### src/rtl/ov_pkg.sv
// Shared types and constants for the ov_capture camera pixel-capture front end.
package ov_pkg;

    typedef enum logic [1:0] {
        IDLE    = 2'd0,
        WAIT_VS = 2'd1,
        ACTIVE  = 2'd2
    } state_e;

    localparam int unsigned ERR_W    = 32'd3;
    localparam int unsigned ERR_PART = 32'd0;
    localparam int unsigned ERR_SAT  = 32'd1;
    localparam int unsigned ERR_HREF = 32'd2;

    // One-hot mask for a single stu_err flag.
    function automatic logic [ERR_W-1:0] err_mask(input int unsigned idx);
        err_mask = 3'b001 << idx;
    endfunction

endpackage

### src/rtl/ov_sync.sv
// Brings the DVP camera pins into clk_sys: 2-flop synchronisers, pclk/href edge
// detectors and a vsync debouncer that emits one-cycle rise/fall strobes.
module ov_sync
    import ov_pkg::*;
#(
    parameter int DW     = 8,
    parameter int VS_DEB = 8,
    parameter bit VS_POL = 1'b1
) (
    input  logic          clk_sys,
    input  logic          rst_n,
    input  logic          ov_vsync,
    input  logic          ov_href,
    input  logic          ov_pclk,
    input  logic [DW-1:0] ov_data,
    output logic          pclk_rise,
    output logic          href_s,
    output logic          href_fall,
    output logic [DW-1:0] data_s,
    output logic          vs_rise,
    output logic          vs_fall
);

    // Bit 0 is the first sync stage, bit 1 the second, bit 2 the edge-detect stage.
    logic [2:0]        pclk_sh_d, pclk_sh_q;
    logic [2:0]        href_sh_d, href_sh_q;
    logic [DW-1:0]     data_s1_d, data_s1_q;
    logic [DW-1:0]     data_s2_d, data_s2_q;
    logic [1:0]        vs_sh_d,   vs_sh_q;
    logic [VS_DEB-1:0] deb_sh_d,  deb_sh_q;
    logic              vs_deb_d,  vs_deb_q;
    logic              vs_act_s;
    logic              all_act_s;
    logic              all_inact_s;

    // The debouncer works on "active" rather than raw level so VS_POL only matters here.
    assign vs_act_s    = (vs_sh_q[1] == VS_POL);
    assign all_act_s   = &deb_sh_q;
    assign all_inact_s = ~|deb_sh_q;

    // Next-state for the synchroniser chains and debounce shift register.
    always_comb begin
        pclk_sh_d = {pclk_sh_q[1:0], ov_pclk};
        href_sh_d = {href_sh_q[1:0], ov_href};
        data_s1_d = ov_data;
        data_s2_d = data_s1_q;
        vs_sh_d   = {vs_sh_q[0], ov_vsync};
        deb_sh_d  = {deb_sh_q[VS_DEB-2:0], vs_act_s};
        if (all_act_s) begin
            vs_deb_d = 1'b1;
        end else if (all_inact_s) begin
            vs_deb_d = 1'b0;
        end else begin
            vs_deb_d = vs_deb_q;
        end
    end

    // Synchroniser and debounce state registers.
    always_ff @(posedge clk_sys or negedge rst_n) begin
        if (!rst_n) begin
            pclk_sh_q <= 3'b000;
            href_sh_q <= 3'b000;
            data_s1_q <= '0;
            data_s2_q <= '0;
            vs_sh_q   <= {2{~VS_POL}};
            deb_sh_q  <= '0;
            vs_deb_q  <= 1'b0;
        end else begin
            pclk_sh_q <= pclk_sh_d;
            href_sh_q <= href_sh_d;
            data_s1_q <= data_s1_d;
            data_s2_q <= data_s2_d;
            vs_sh_q   <= vs_sh_d;
            deb_sh_q  <= deb_sh_d;
            vs_deb_q  <= vs_deb_d;
        end
    end

    assign pclk_rise = pclk_sh_q[1] & ~pclk_sh_q[2];
    assign href_s    = href_sh_q[1];
    assign href_fall = ~href_sh_q[1] & href_sh_q[2];
    assign data_s    = data_s2_q;
    assign vs_rise   = all_act_s & ~vs_deb_q;
    assign vs_fall   = all_inact_s & vs_deb_q;

endmodule

### src/rtl/ov_capture.sv
// Camera pixel-capture front end: frame FSM, beat-to-pixel assembly, line/frame
// counters and sticky error status for the register block.
module ov_capture
    import ov_pkg::*;
#(
    parameter int DW     = 8,
    parameter int BPP    = 2,
    parameter int VS_DEB = 8,
    parameter int CNT_W  = 16,
    parameter bit VS_POL = 1'b1
) (
    input  logic               clk_sys,
    input  logic               rst_n,
    input  logic               ov_vsync,
    input  logic               ov_href,
    input  logic               ov_pclk,
    input  logic [DW-1:0]      ov_data,
    input  logic               cfg_en,
    input  logic               cfg_clr,
    output logic               pix_valid,
    output logic [BPP*DW-1:0]  pix_data,
    output logic               pix_sof,
    output logic               pix_eol,
    output logic               pix_eof,
    output logic [CNT_W-1:0]   stu_line_len,
    output logic [CNT_W-1:0]   stu_line_cnt,
    output logic [CNT_W-1:0]   stu_frame_cnt,
    output logic [2:0]         stu_err,
    output logic               stu_busy
);

    localparam int              PW        = BPP * DW;
    localparam logic [1:0]      BEAT_LAST = 2'(BPP - 1);
    localparam logic [CNT_W-1:0] CNT_MAX  = '1;
    localparam logic [CNT_W-1:0] CNT_ONE  = CNT_W'(1);

    logic          pclk_rise_s, href_s, href_fall_s, vs_rise_s, vs_fall_s;
    logic [DW-1:0] data_s;

    ov_sync #(
        .DW     (DW),
        .VS_DEB (VS_DEB),
        .VS_POL (VS_POL)
    ) u_sync (
        .clk_sys   (clk_sys),
        .rst_n     (rst_n),
        .ov_vsync  (ov_vsync),
        .ov_href   (ov_href),
        .ov_pclk   (ov_pclk),
        .ov_data   (ov_data),
        .pclk_rise (pclk_rise_s),
        .href_s    (href_s),
        .href_fall (href_fall_s),
        .data_s    (data_s),
        .vs_rise   (vs_rise_s),
        .vs_fall   (vs_fall_s)
    );

    state_e           state_d, state_q;
    logic             frame_start_s, frame_end_s;
    logic [1:0]       beat_idx_d, beat_idx_q;
    logic [PW-1:0]    asm_d, asm_q;
    logic [CNT_W-1:0] pix_cnt_d, pix_cnt_q;
    logic [CNT_W-1:0] line_cnt_d, line_cnt_q;
    logic             sof_pend_d, sof_pend_q;
    logic             pix_valid_d, pix_valid_q;
    logic [PW-1:0]    pix_data_d, pix_data_q;
    logic             pix_sof_d, pix_sof_q;
    logic             pix_eol_d, pix_eol_q;
    logic             pix_eof_d, pix_eof_q;
    logic [CNT_W-1:0] line_len_d, line_len_q;
    logic [CNT_W-1:0] frm_lines_d, frm_lines_q;
    logic [CNT_W-1:0] frame_cnt_d, frame_cnt_q;
    logic [2:0]       err_d, err_q;
    logic             busy_d, busy_q;

    logic             in_active_s, line_open_s, line_end_s, beat_s, pix_done_s;
    logic [PW-1:0]    asm_shift_s;
    logic [CNT_W-1:0] pix_cnt_inc_s, line_cnt_inc_s, lines_frame_s;
    logic [2:0]       err_set_s;

    // Frame FSM: next state plus frame start/end events.
    always_comb begin
        state_d       = state_q;
        frame_start_s = 1'b0;
        frame_end_s   = 1'b0;
        case (state_q)
            IDLE: begin
                state_d = cfg_en ? WAIT_VS : IDLE;
            end
            WAIT_VS: begin
                if (!cfg_en) begin
                    state_d = IDLE;
                end else if (vs_fall_s) begin
                    state_d       = ACTIVE;
                    frame_start_s = 1'b1;
                end else begin
                    state_d = WAIT_VS;
                end
            end
            ACTIVE: begin
                // cfg_en is only consulted at frame end so a frame is never truncated.
                if (vs_rise_s) begin
                    frame_end_s = 1'b1;
                    state_d     = cfg_en ? WAIT_VS : IDLE;
                end else begin
                    state_d = ACTIVE;
                end
            end
            default: begin
                state_d = IDLE;
            end
        endcase
    end

    // A line still open when vsync rises is closed first, so its partial pixel is flagged.
    assign in_active_s    = (state_q == ACTIVE);
    assign line_open_s    = (beat_idx_q != 2'd0) || (pix_cnt_q != '0);
    assign line_end_s     = in_active_s && (href_fall_s || (vs_rise_s && line_open_s));
    assign beat_s         = in_active_s && pclk_rise_s && href_s && !line_end_s;
    assign pix_done_s     = beat_s && (beat_idx_q == BEAT_LAST);
    assign asm_shift_s    = (asm_q << DW) | PW'(data_s);
    assign pix_cnt_inc_s  = (pix_cnt_q == CNT_MAX) ? pix_cnt_q : pix_cnt_q + CNT_ONE;
    assign line_cnt_inc_s = (line_cnt_q == CNT_MAX) ? line_cnt_q : line_cnt_q + CNT_ONE;
    assign lines_frame_s  = line_end_s ? line_cnt_inc_s : line_cnt_q;

    // Beat assembly and the running pixel/line counters.
    always_comb begin
        beat_idx_d = beat_idx_q;
        asm_d      = asm_q;
        pix_cnt_d  = pix_cnt_q;
        line_cnt_d = line_cnt_q;
        if (frame_start_s || line_end_s) begin
            beat_idx_d = 2'd0;
            asm_d      = '0;
            pix_cnt_d  = '0;
        end else if (beat_s) begin
            beat_idx_d = pix_done_s ? 2'd0 : beat_idx_q + 2'd1;
            asm_d      = asm_shift_s;
            pix_cnt_d  = pix_done_s ? pix_cnt_inc_s : pix_cnt_q;
        end else begin
            beat_idx_d = beat_idx_q;
        end
        if (frame_start_s || frame_end_s) begin
            line_cnt_d = '0;
        end else if (line_end_s) begin
            line_cnt_d = line_cnt_inc_s;
        end else begin
            line_cnt_d = line_cnt_q;
        end
    end

    // Output strobes, status registers and sticky error flags (set wins over clear).
    always_comb begin
        err_set_s = 3'b000;
        if (line_end_s && (beat_idx_q != 2'd0)) begin
            err_set_s = err_set_s | err_mask(ERR_PART);
        end else begin
            err_set_s = err_set_s;
        end
        if ((pix_done_s && (pix_cnt_q == CNT_MAX)) || (line_end_s && (line_cnt_q == CNT_MAX))) begin
            err_set_s = err_set_s | err_mask(ERR_SAT);
        end else begin
            err_set_s = err_set_s;
        end
        if (!in_active_s && href_s) begin
            err_set_s = err_set_s | err_mask(ERR_HREF);
        end else begin
            err_set_s = err_set_s;
        end

        if (frame_start_s) begin
            sof_pend_d = 1'b1;
        end else if (pix_done_s) begin
            sof_pend_d = 1'b0;
        end else begin
            sof_pend_d = sof_pend_q;
        end

        pix_valid_d = pix_done_s;
        pix_data_d  = pix_done_s ? asm_shift_s : pix_data_q;
        pix_sof_d   = pix_done_s && sof_pend_q;
        pix_eol_d   = line_end_s;
        pix_eof_d   = frame_end_s;
        line_len_d  = line_end_s ? pix_cnt_q : line_len_q;
        frm_lines_d = frame_end_s ? lines_frame_s : frm_lines_q;
        frame_cnt_d = (cfg_clr ? '0 : frame_cnt_q) + (frame_end_s ? CNT_ONE : '0);
        err_d       = (cfg_clr ? 3'b000 : err_q) | err_set_s;
        busy_d      = (state_d == ACTIVE);
    end

    // All state and registered outputs.
    always_ff @(posedge clk_sys or negedge rst_n) begin
        if (!rst_n) begin
            state_q     <= IDLE;
            beat_idx_q  <= 2'd0;
            asm_q       <= '0;
            pix_cnt_q   <= '0;
            line_cnt_q  <= '0;
            sof_pend_q  <= 1'b0;
            pix_valid_q <= 1'b0;
            pix_data_q  <= '0;
            pix_sof_q   <= 1'b0;
            pix_eol_q   <= 1'b0;
            pix_eof_q   <= 1'b0;
            line_len_q  <= '0;
            frm_lines_q <= '0;
            frame_cnt_q <= '0;
            err_q       <= 3'b000;
            busy_q      <= 1'b0;
        end else begin
            state_q     <= state_d;
            beat_idx_q  <= beat_idx_d;
            asm_q       <= asm_d;
            pix_cnt_q   <= pix_cnt_d;
            line_cnt_q  <= line_cnt_d;
            sof_pend_q  <= sof_pend_d;
            pix_valid_q <= pix_valid_d;
            pix_data_q  <= pix_data_d;
            pix_sof_q   <= pix_sof_d;
            pix_eol_q   <= pix_eol_d;
            pix_eof_q   <= pix_eof_d;
            line_len_q  <= line_len_d;
            frm_lines_q <= frm_lines_d;
            frame_cnt_q <= frame_cnt_d;
            err_q       <= err_d;
            busy_q      <= busy_d;
        end
    end

    assign pix_valid     = pix_valid_q;
    assign pix_data      = pix_data_q;
    assign pix_sof       = pix_sof_q;
    assign pix_eol       = pix_eol_q;
    assign pix_eof       = pix_eof_q;
    assign stu_line_len  = line_len_q;
    assign stu_line_cnt  = frm_lines_q;
    assign stu_frame_cnt = frame_cnt_q;
    assign stu_err       = err_q;
    assign stu_busy      = busy_q;

endmodule

### config.mk
export PLATFORM = asap7
export DESIGN_NAME = ov_capture
export DESIGN_NICKNAME = d
export VERILOG_FILES = /design/src/rtl/ov_pkg.sv /design/src/rtl/ov_sync.sv /design/src/rtl/ov_capture.sv
export SDC_FILE = /design/constraint.sdc
export NUM_CORES = 1
export LEC_CHECK = 0
export ABC_AREA = 1
export BUFFER_PORTS_ARGS = -buffer_cell BUFx2_ASAP7_75t_R
export CAP_MARGIN = 5
export CELL_PAD_IN_SITES_DETAIL_PLACEMENT = 1
export CELL_PAD_IN_SITES_GLOBAL_PLACEMENT = 1
export CORE_MARGIN = 0.75
export CORE_UTILIZATION = 41
export CORNER = BC
export CTS_CLUSTER_DIAMETER = 10
export DETAILED_ROUTE_END_ITERATION = 8
export HOLD_SLACK_MARGIN = 10.0
export PLACE_DENSITY = 0.82
export SYNTH_ARGS = -nofsm -noshare
export SYNTH_HDL_FRONTEND = slang
export SYNTH_SLANG_ARGS = --single-unit
### constraint.sdc
# times in ps, capacitances in fF
create_clock -name clk_sys -period 300 [get_ports clk_sys]
set_clock_uncertainty 10 [all_clocks]
set_input_delay 60 -clock clk_sys [delete_from_list [all_inputs] [get_ports clk_sys]]
set_output_delay 60 -clock clk_sys [all_outputs]
set_load 2 [all_outputs]
=== Yosys cells after proc, flatten, opt, wreduce, memory -nomap -nowiden ===
Cells that the tools add are included.

* Bits in registers: 150
* Logic and storage cells: 104
* Input port bits: 15

* Add/subtract/negate cells: 4
* Multiplexer cells: 32
* Reductions and logical operators: 28
* Eq/ne operators: 8
* Bitwise logic cells: 9

{| class="wikitable"
|+ Operators by type and width
! cell !! number
|-
| $mux 16 || 8
|-
| $add 16x1->16 const B || 2
|-
| $eq 16x16->1 const B || 2
|-
| $add 16x1->16 || 1
|-
| $mux 8 || 2
|-
| $or 16x8->16 || 1
|-
| $reduce_bool 16->1 || 1
|-
| $mux 2 || 7
|-
| $mux 1 || 12
|-
| $logic_and 1x1->1 || 11
|-
| $reduce_and 8->1 || 1
|-
| $reduce_bool 2->1 || 4
|-
| $reduce_or 8->1 || 1
|-
| $mux 3 || 2
|-
| $pmux 2 s3 || 1
|-
| $logic_or 1x1->1 || 5
|-
| $and 1x1->1 || 4
|-
| $eq 2x1->1 const B || 2
|-
| $eq 2x2->1 const B || 2
|-
| $ne 2x1->1 const B || 2
|-
| $logic_not 1->1 || 3
|-
| $not 1->1 || 3
|-
| $or 3x3->3 || 1
|-
| $reduce_and 3->1 || 1
|-
| other kinds (2) || 2
|}

=== Longest topological paths before layout ===
* Depth after elaboration: 13
* Mapped depth: 11

=== By module ===
A second synthesis with hierarchy kept.

* Cells, all modules: 787
* Area total of the unflattened synthesis: 112.908 µm²

{| class="wikitable"
|+ Modules (own cells, without submodules)
! module !! cells an instance !! area an instance (µm²) !! instances !! seq. area each (µm²)
|-
| ov_capture || 704 || 96.811 || 1 || 43.973
|-
| ov_sync || 83 || 16.096 || 1 || 12.510
|}

=== Worst setup path before layout ===
OpenSTA, ideal clock, no wires.

* Path kind: register to register
* From: register pix_cnt_q[0]
* To: register pix_cnt_q[14]
* Buffers on the path: 1
* Stages on the path, launching flop included: 10
* Data arrival time: 222.3 ps
* Required time: 275.0 ps
* Period minus slack after synthesis: 247.3 ps
* Path slack: 52.7 ps
* Path through: DFFASRHQNx1 -> NOR2x2 -> NAND2x2 -> NOR3x1 -> NAND3x1 -> NOR3x1 -> AOI21x1 -> BUFx6f -> NAND3x1 -> NAND2x1

* Word-level cells in the longest chain between the ends: 10
* Elaborated cells between the ends (all ways): 19
* Those cells by class: add/sub: 1; eq/ne: 2; mux: 4; reduce/logical: 12

{| class="wikitable"
|+ RTL lines
! item !! line !! text
|-
| start: declaration || ov_capture.sv:63 || <nowiki>logic [CNT_W-1:0] pix_cnt_d, pix_cnt_q;</nowiki>
|-
| start signal: assignment || ov_capture.sv:215 || <nowiki>pix_cnt_q <= pix_cnt_d;</nowiki>
|-
| parallel branches: the longest is 10 deep, another holds $add 16x1->16 || n/a ||
|}

Parallel ways; which one is timed is not known. The select of a mux whose other input is x is not followed.
A chain may end at the register's enable or synchronous reset.

=== Worst setup path after layout ===
* From: register pix_cnt_q[0]
* To: register beat_idx_q[1]

* Word-level cells in the longest chain between the ends: 11
* Elaborated cells between the ends (all ways): 13
* Those cells by class: mux: 3; reduce/logical: 10

{| class="wikitable"
|+ RTL lines
! item !! line !! text
|-
| $reduce_bool 16->1 * || ov_capture.sv:118 || <nowiki>assign line_open_s = (beat_idx_q != 2'd0) || (pix_cnt_q != '0);</nowiki>
|-
| $logic_or 1x1->1 * || ov_capture.sv:118 ||
|-
| $logic_and 1x1->1 * || ov_capture.sv:119 || <nowiki>assign line_end_s = in_active_s && (href_fall_s || (vs_rise_s && line_open_s));</nowiki>
|-
| $logic_or 1x1->1 * || ov_capture.sv:119 ||
|-
| $logic_and 1x1->1 * || ov_capture.sv:119 ||
|-
| $logic_not 1->1 || ov_capture.sv:120 || <nowiki>assign beat_s = in_active_s && pclk_rise_s && href_s && !line_end_s;</nowiki>
|-
| $logic_and 1x1->1 || ov_capture.sv:120 ||
|-
| $logic_and 1x1->1 || ov_capture.sv:121 || <nowiki>assign pix_done_s = beat_s && (beat_idx_q == BEAT_LAST);</nowiki>
|-
| $mux 2 || ov_capture.sv:138 || <nowiki>beat_idx_d = pix_done_s ? 2'd0 : beat_idx_q + 2'd1;</nowiki>
|-
| $mux 2 || ov_capture.sv:137 || <nowiki>end else if (beat_s) begin</nowiki>
|-
| $mux 2 || ov_capture.sv:133 || <nowiki>if (frame_start_s || line_end_s) begin</nowiki>
|-
| end signal: assignment || ov_capture.sv:213 || <nowiki>beat_idx_q <= beat_idx_d;</nowiki>
|-
| end: declaration || ov_capture.sv:61 || <nowiki>logic [1:0] beat_idx_d, beat_idx_q;</nowiki>
|}

Every way passes the cells marked *; elsewhere a longest branch is shown, timed or not. The select of a mux whose other input is x is not followed.

==> results.rst <==
.. list-table::
   :header-rows: 1

   * - Metric
     - Value
   * - Worst-path clk slew
     - 14 ps
   * - Die Height
     - 17.8 um
   * - Launching element of the worst setup path
     - pix_cnt_q[0]$_DFFE_PN0P_
   * - Total inserted antenna cells
     - 0
   * - Total Die Area
     - 317 sq um
   * - Tcrit/Tclk final
     - 94.9%
   * - Maximum clock frequency
     - 3510 MHz
   * - Area after detailed placement
     - 125 sq um
   * - Reg-to-reg startpoint
     - pix_cnt_q[0]$_DFFE_PN0P_
   * - Post-layout minimum cycle time
     - 285 ps
   * - Count of buffers added by post-CTS timing repair for setup
     - 0
   * - Unrepaired setup endpoints after global routing
     - false
   * - DR WL/cell
     - 1.75 um
   * - Worst-case vdd ir drop
     - 4.56 mV
   * - Post-synth top flop
     - DFFASRHQNx1
   * - TritonCTS buffer count
     - 17
   * - Type of the worst setup path
     - reg -> reg
   * - I/O pin total
     - 87
   * - Proportion of netlist area held by the largest area contributor
     - 51.8%
   * - Count of buffers from port buffering
     - 86
   * - Routed via count
     - 6905
   * - Worst reg2reg setup slack
     - 15 ps
   * - Iteration-0 DRC count of the detailed router
     - 121
   * - Routed vias/inst
     - 5.92
   * - Number of synthesized register bits
     - 149
   * - # clock sinks
     - 149
   * - Cell types with the largest area share after synthesis
     - DFFASRHQNx1 52%, NOR2x1 9.9%, INVx1 6.1%
   * - Leakage power of the design
     - 65.4 nW
   * - H-tree depth
     - 4
   * - Number of global-route vias before repair
     - 7017
   * - Final setup TNS
     - 0 ps
   * - Termination of the worst setup path
     - beat_idx_q[1]$_DFFE_PN0P_
   * - Resized cells post-CTS
     - 0
   * - Class of the most critical hold timing path
     - in -> async
   * - Total number of yosys warnings
     - 1
   * - Most frequent cells after synthesis
     - 152 x INVx1, 149 x DFFASRHQNx1, 123 x NOR2x1
   * - Initial Utilization
     - 41.4%
   * - Cell with the most instances after synthesis
     - INVx1
   * - Fraction of layout instances using a drive strength above 1
     - 22.3%
   * - HPWL Detailed
     - 1440 um
   * - Synthesized area
     - 109 sq um
   * - Post-synth ARST share
     - 100%
   * - Fin. max-slew vios
     - 0
   * - Signed area change from the synthesized netlist to the final layout
     - 23.3%
   * - Final count of hold timing violations
     - 0
   * - Logic depth of the worst register-to-register path
     - 9
   * - Clk Tree Root Cell
     - BUFx4
   * - Power density relative to cell area
     - 9440 nW/um^2
   * - Leading area contributor after synthesis
     - DFFASRHQNx1
   * - Max-cap violations
     - 0
   * - Width of the die
     - 17.8 um
   * - Worst-Skew Late Latency
     - 63 ps
   * - Crit start category
     - register
   * - Sum of routed wire length over all layers
     - 2040 um
   * - Floorplan row count
     - 60
   * - Gate Count Post-Synth
     - 749
   * - Mean cell area of the mapped netlist
     - 0.146 sq um
   * - Distinct cell type count after synthesis
     - 32
   * - Worst r2r dst
     - beat_idx_q[1]$_DFFE_PN0P_
   * - Final setup violating endpoints
     - 0
   * - Area of the core region
     - 263 sq um
   * - Maximum number of pins on one net before global-route repair
     - 45
   * - Tightest slew margin relative to the limit
     - 60.4%
   * - Detailed-router iteration count before antenna repair
     - 2
   * - Final non-filler cell area
     - 134 sq um
   * - Required arrival time at the worst endpoint
     - 347 ps
   * - TritonCTS clock tree
     - built
   * - Sequential share of the synthesized area
     - 51.8%
   * - Transition time of the tightest slew-check pin
     - 127 ps
   * - Detailed-route DRC error count
     - 0
   * - Result of the run
     - finished clean
   * - Maximum net fanout on the critical path
     - 16
   * - Number of buffers on the longest clock path
     - 2
   * - Placer Congestion
     - 0.550
   * - Worst Setup End Kind
     - register
   * - Arrival time worst endpoint
     - 331 ps
   * - Global-route wire length before repair
     - 3390 um
   * - DRT antenna net count
     - 0
   * - Global router's overall resource usage
     - 8.07%
   * - Overall overflow remaining after global route
     - 0
   * - Nets
     - 1048
[stage by stage]
step           total power, mW  setup slack (ps)  hold slack (ps)  util (%)  instances
2_1_floorplan            0.532              52.7             20.8         -        897
3_3_place_gp             0.557              25.7             21.0      47.5       1098
3_5_place_dp             0.557              20.4             21.2      47.5       1098
4_1_cts                   1.28              17.7             10.1      51.0       1165
5_1_grt                   1.31              7.33             12.8      51.0       1166
6_report                  1.27              15.4             13.1      51.0       1166
[placed cells by master, fill, tap and decap left out, types with 2 or more instances in the layout]
cell type	netlist	final
OAI21x1	17	17
NAND3x1	22	22
AND4x1	6	6
XNOR2x2	5	5
AND2x2	15	15
OR5x1	2	2
TIEHIx1	1	149
INVx5	0	2
NAND2x1	76	76
DFFASRHQNx1	149	149
NOR2x1	123	123
OA21x2	3	3
OR4x1	3	3
AND3x1	21	21
INVx4	1	4
CKINVDCx5p33	0	4
AOI21x1	31	31
AO21x1	54	54
BUFx3	2	12
INVx3	0	2
NOR3x1	5	5
BUFx10	0	16
INVx1	152	152
NOR2x2	3	3
BUFx6f	3	5
XOR2x2	28	28
NAND2x2	4	4
CKINVDCx6p67	0	4
BUFx2	14	121
[flip-flops by register name, indices dropped and copies added (netlist names)]
register / flops
asm_q: 8
beat_idx_q: 2
line_cnt_q: 16
pix_cnt_q: 16
pix_data: 16
pix_eof: 1
pix_eol: 1
pix_sof: 1
pix_valid: 1
sof_pend_q: 1
state_q: 1
stu_busy: 1
stu_err: 3
stu_frame_cnt: 16
stu_line_cnt: 16
stu_line_len: 16
u_sync.data_s: 8
u_sync.data_s1_q: 8
u_sync.deb_sh_q: 8
u_sync.href_sh_q: 3
u_sync.pclk_sh_q: 3
u_sync.vs_deb_q: 1
u_sync.vs_sh_q: 2
[cell type report]
class	instances	area (sq um)
flip-flops and latches	149	56.5
inverters	154	6.79
clock inverters	15	3.30
fillers	1794	129
multi-input cells	424	43.8
repair buffers	138	10.6
clock buffers	17	3.37
tie cells	149	6.52
well taps	120	3.50
[power by group]
| part | leakage [nW] | switching (mW) | total (mW) | internal, mW |
|---|---|---|---|---|
| logic | 45.0 | 0.0482 | 0.0687 | 0.0204 |
| clock network | 4.50 | 0.355 | 0.711 | 0.356 |
| registers | 15.9 | 0.00841 | 0.488 | 0.480 |
| total | 65.4 | 0.411 | 1.27 | 0.857 |
[repair_timing]
item,CTS,global route
hold buffers,35,1
setup endpoints to repair,0,0
hold endpoints to repair,44,1
[worst max-delay path: stages (launching register included)]
cell         delay, ps
DFFASRHQNx1         58
NAND2x1             19
NOR2x1              13
NAND2x1             15
NOR2x1              13
NAND2x1             11
AOI21x1             28
NAND2x2             40
INVx4               28
OA211x2             38
[worst min path at each step]
stage	start	end	slack, ps	cells past startpoint
after floorplan	u_sync.data_s1_q[0]$_DFF_PN0_	u_sync.data_s[0]$_DFF_PN0_	21	1
after global placement	u_sync.data_s1_q[7]$_DFF_PN0_	u_sync.data_s[7]$_DFF_PN0_	21	1
after detailed placement	u_sync.data_s1_q[4]$_DFF_PN0_	u_sync.data_s[4]$_DFF_PN0_	21	1
after CTS	cfg_en	state_q[0]$_DFF_PN0_	10	3
after global routing	rst_n	stu_frame_cnt[10]$_DFF_PN0_	13	2
final	rst_n	stu_line_cnt[0]$_DFFE_PN0P_	13	2
[kinds of logic after synthesis]
logic type	count (synthesis)	synth area share [%]
DFF	149	51.8
xor gates and xnor gates	33	4.85
and+or+nand+nor	283	25.2
AOI/OAI and AO/OA	108	10.1
buffers and inverters	175	7.94
other	1	0.0401
[per-layer routing]
metal  wire length (um)  share of wire (%)  track usage, %
M2                  808                 40            18.1
M3                 1080                 53            17.3
M4                  103                5.0            1.92
M5                   57                2.8            2.15
M6                    0                  0               0
M7                    0                  0               0
No activity file was read; power rests on OpenSTA's default activity.
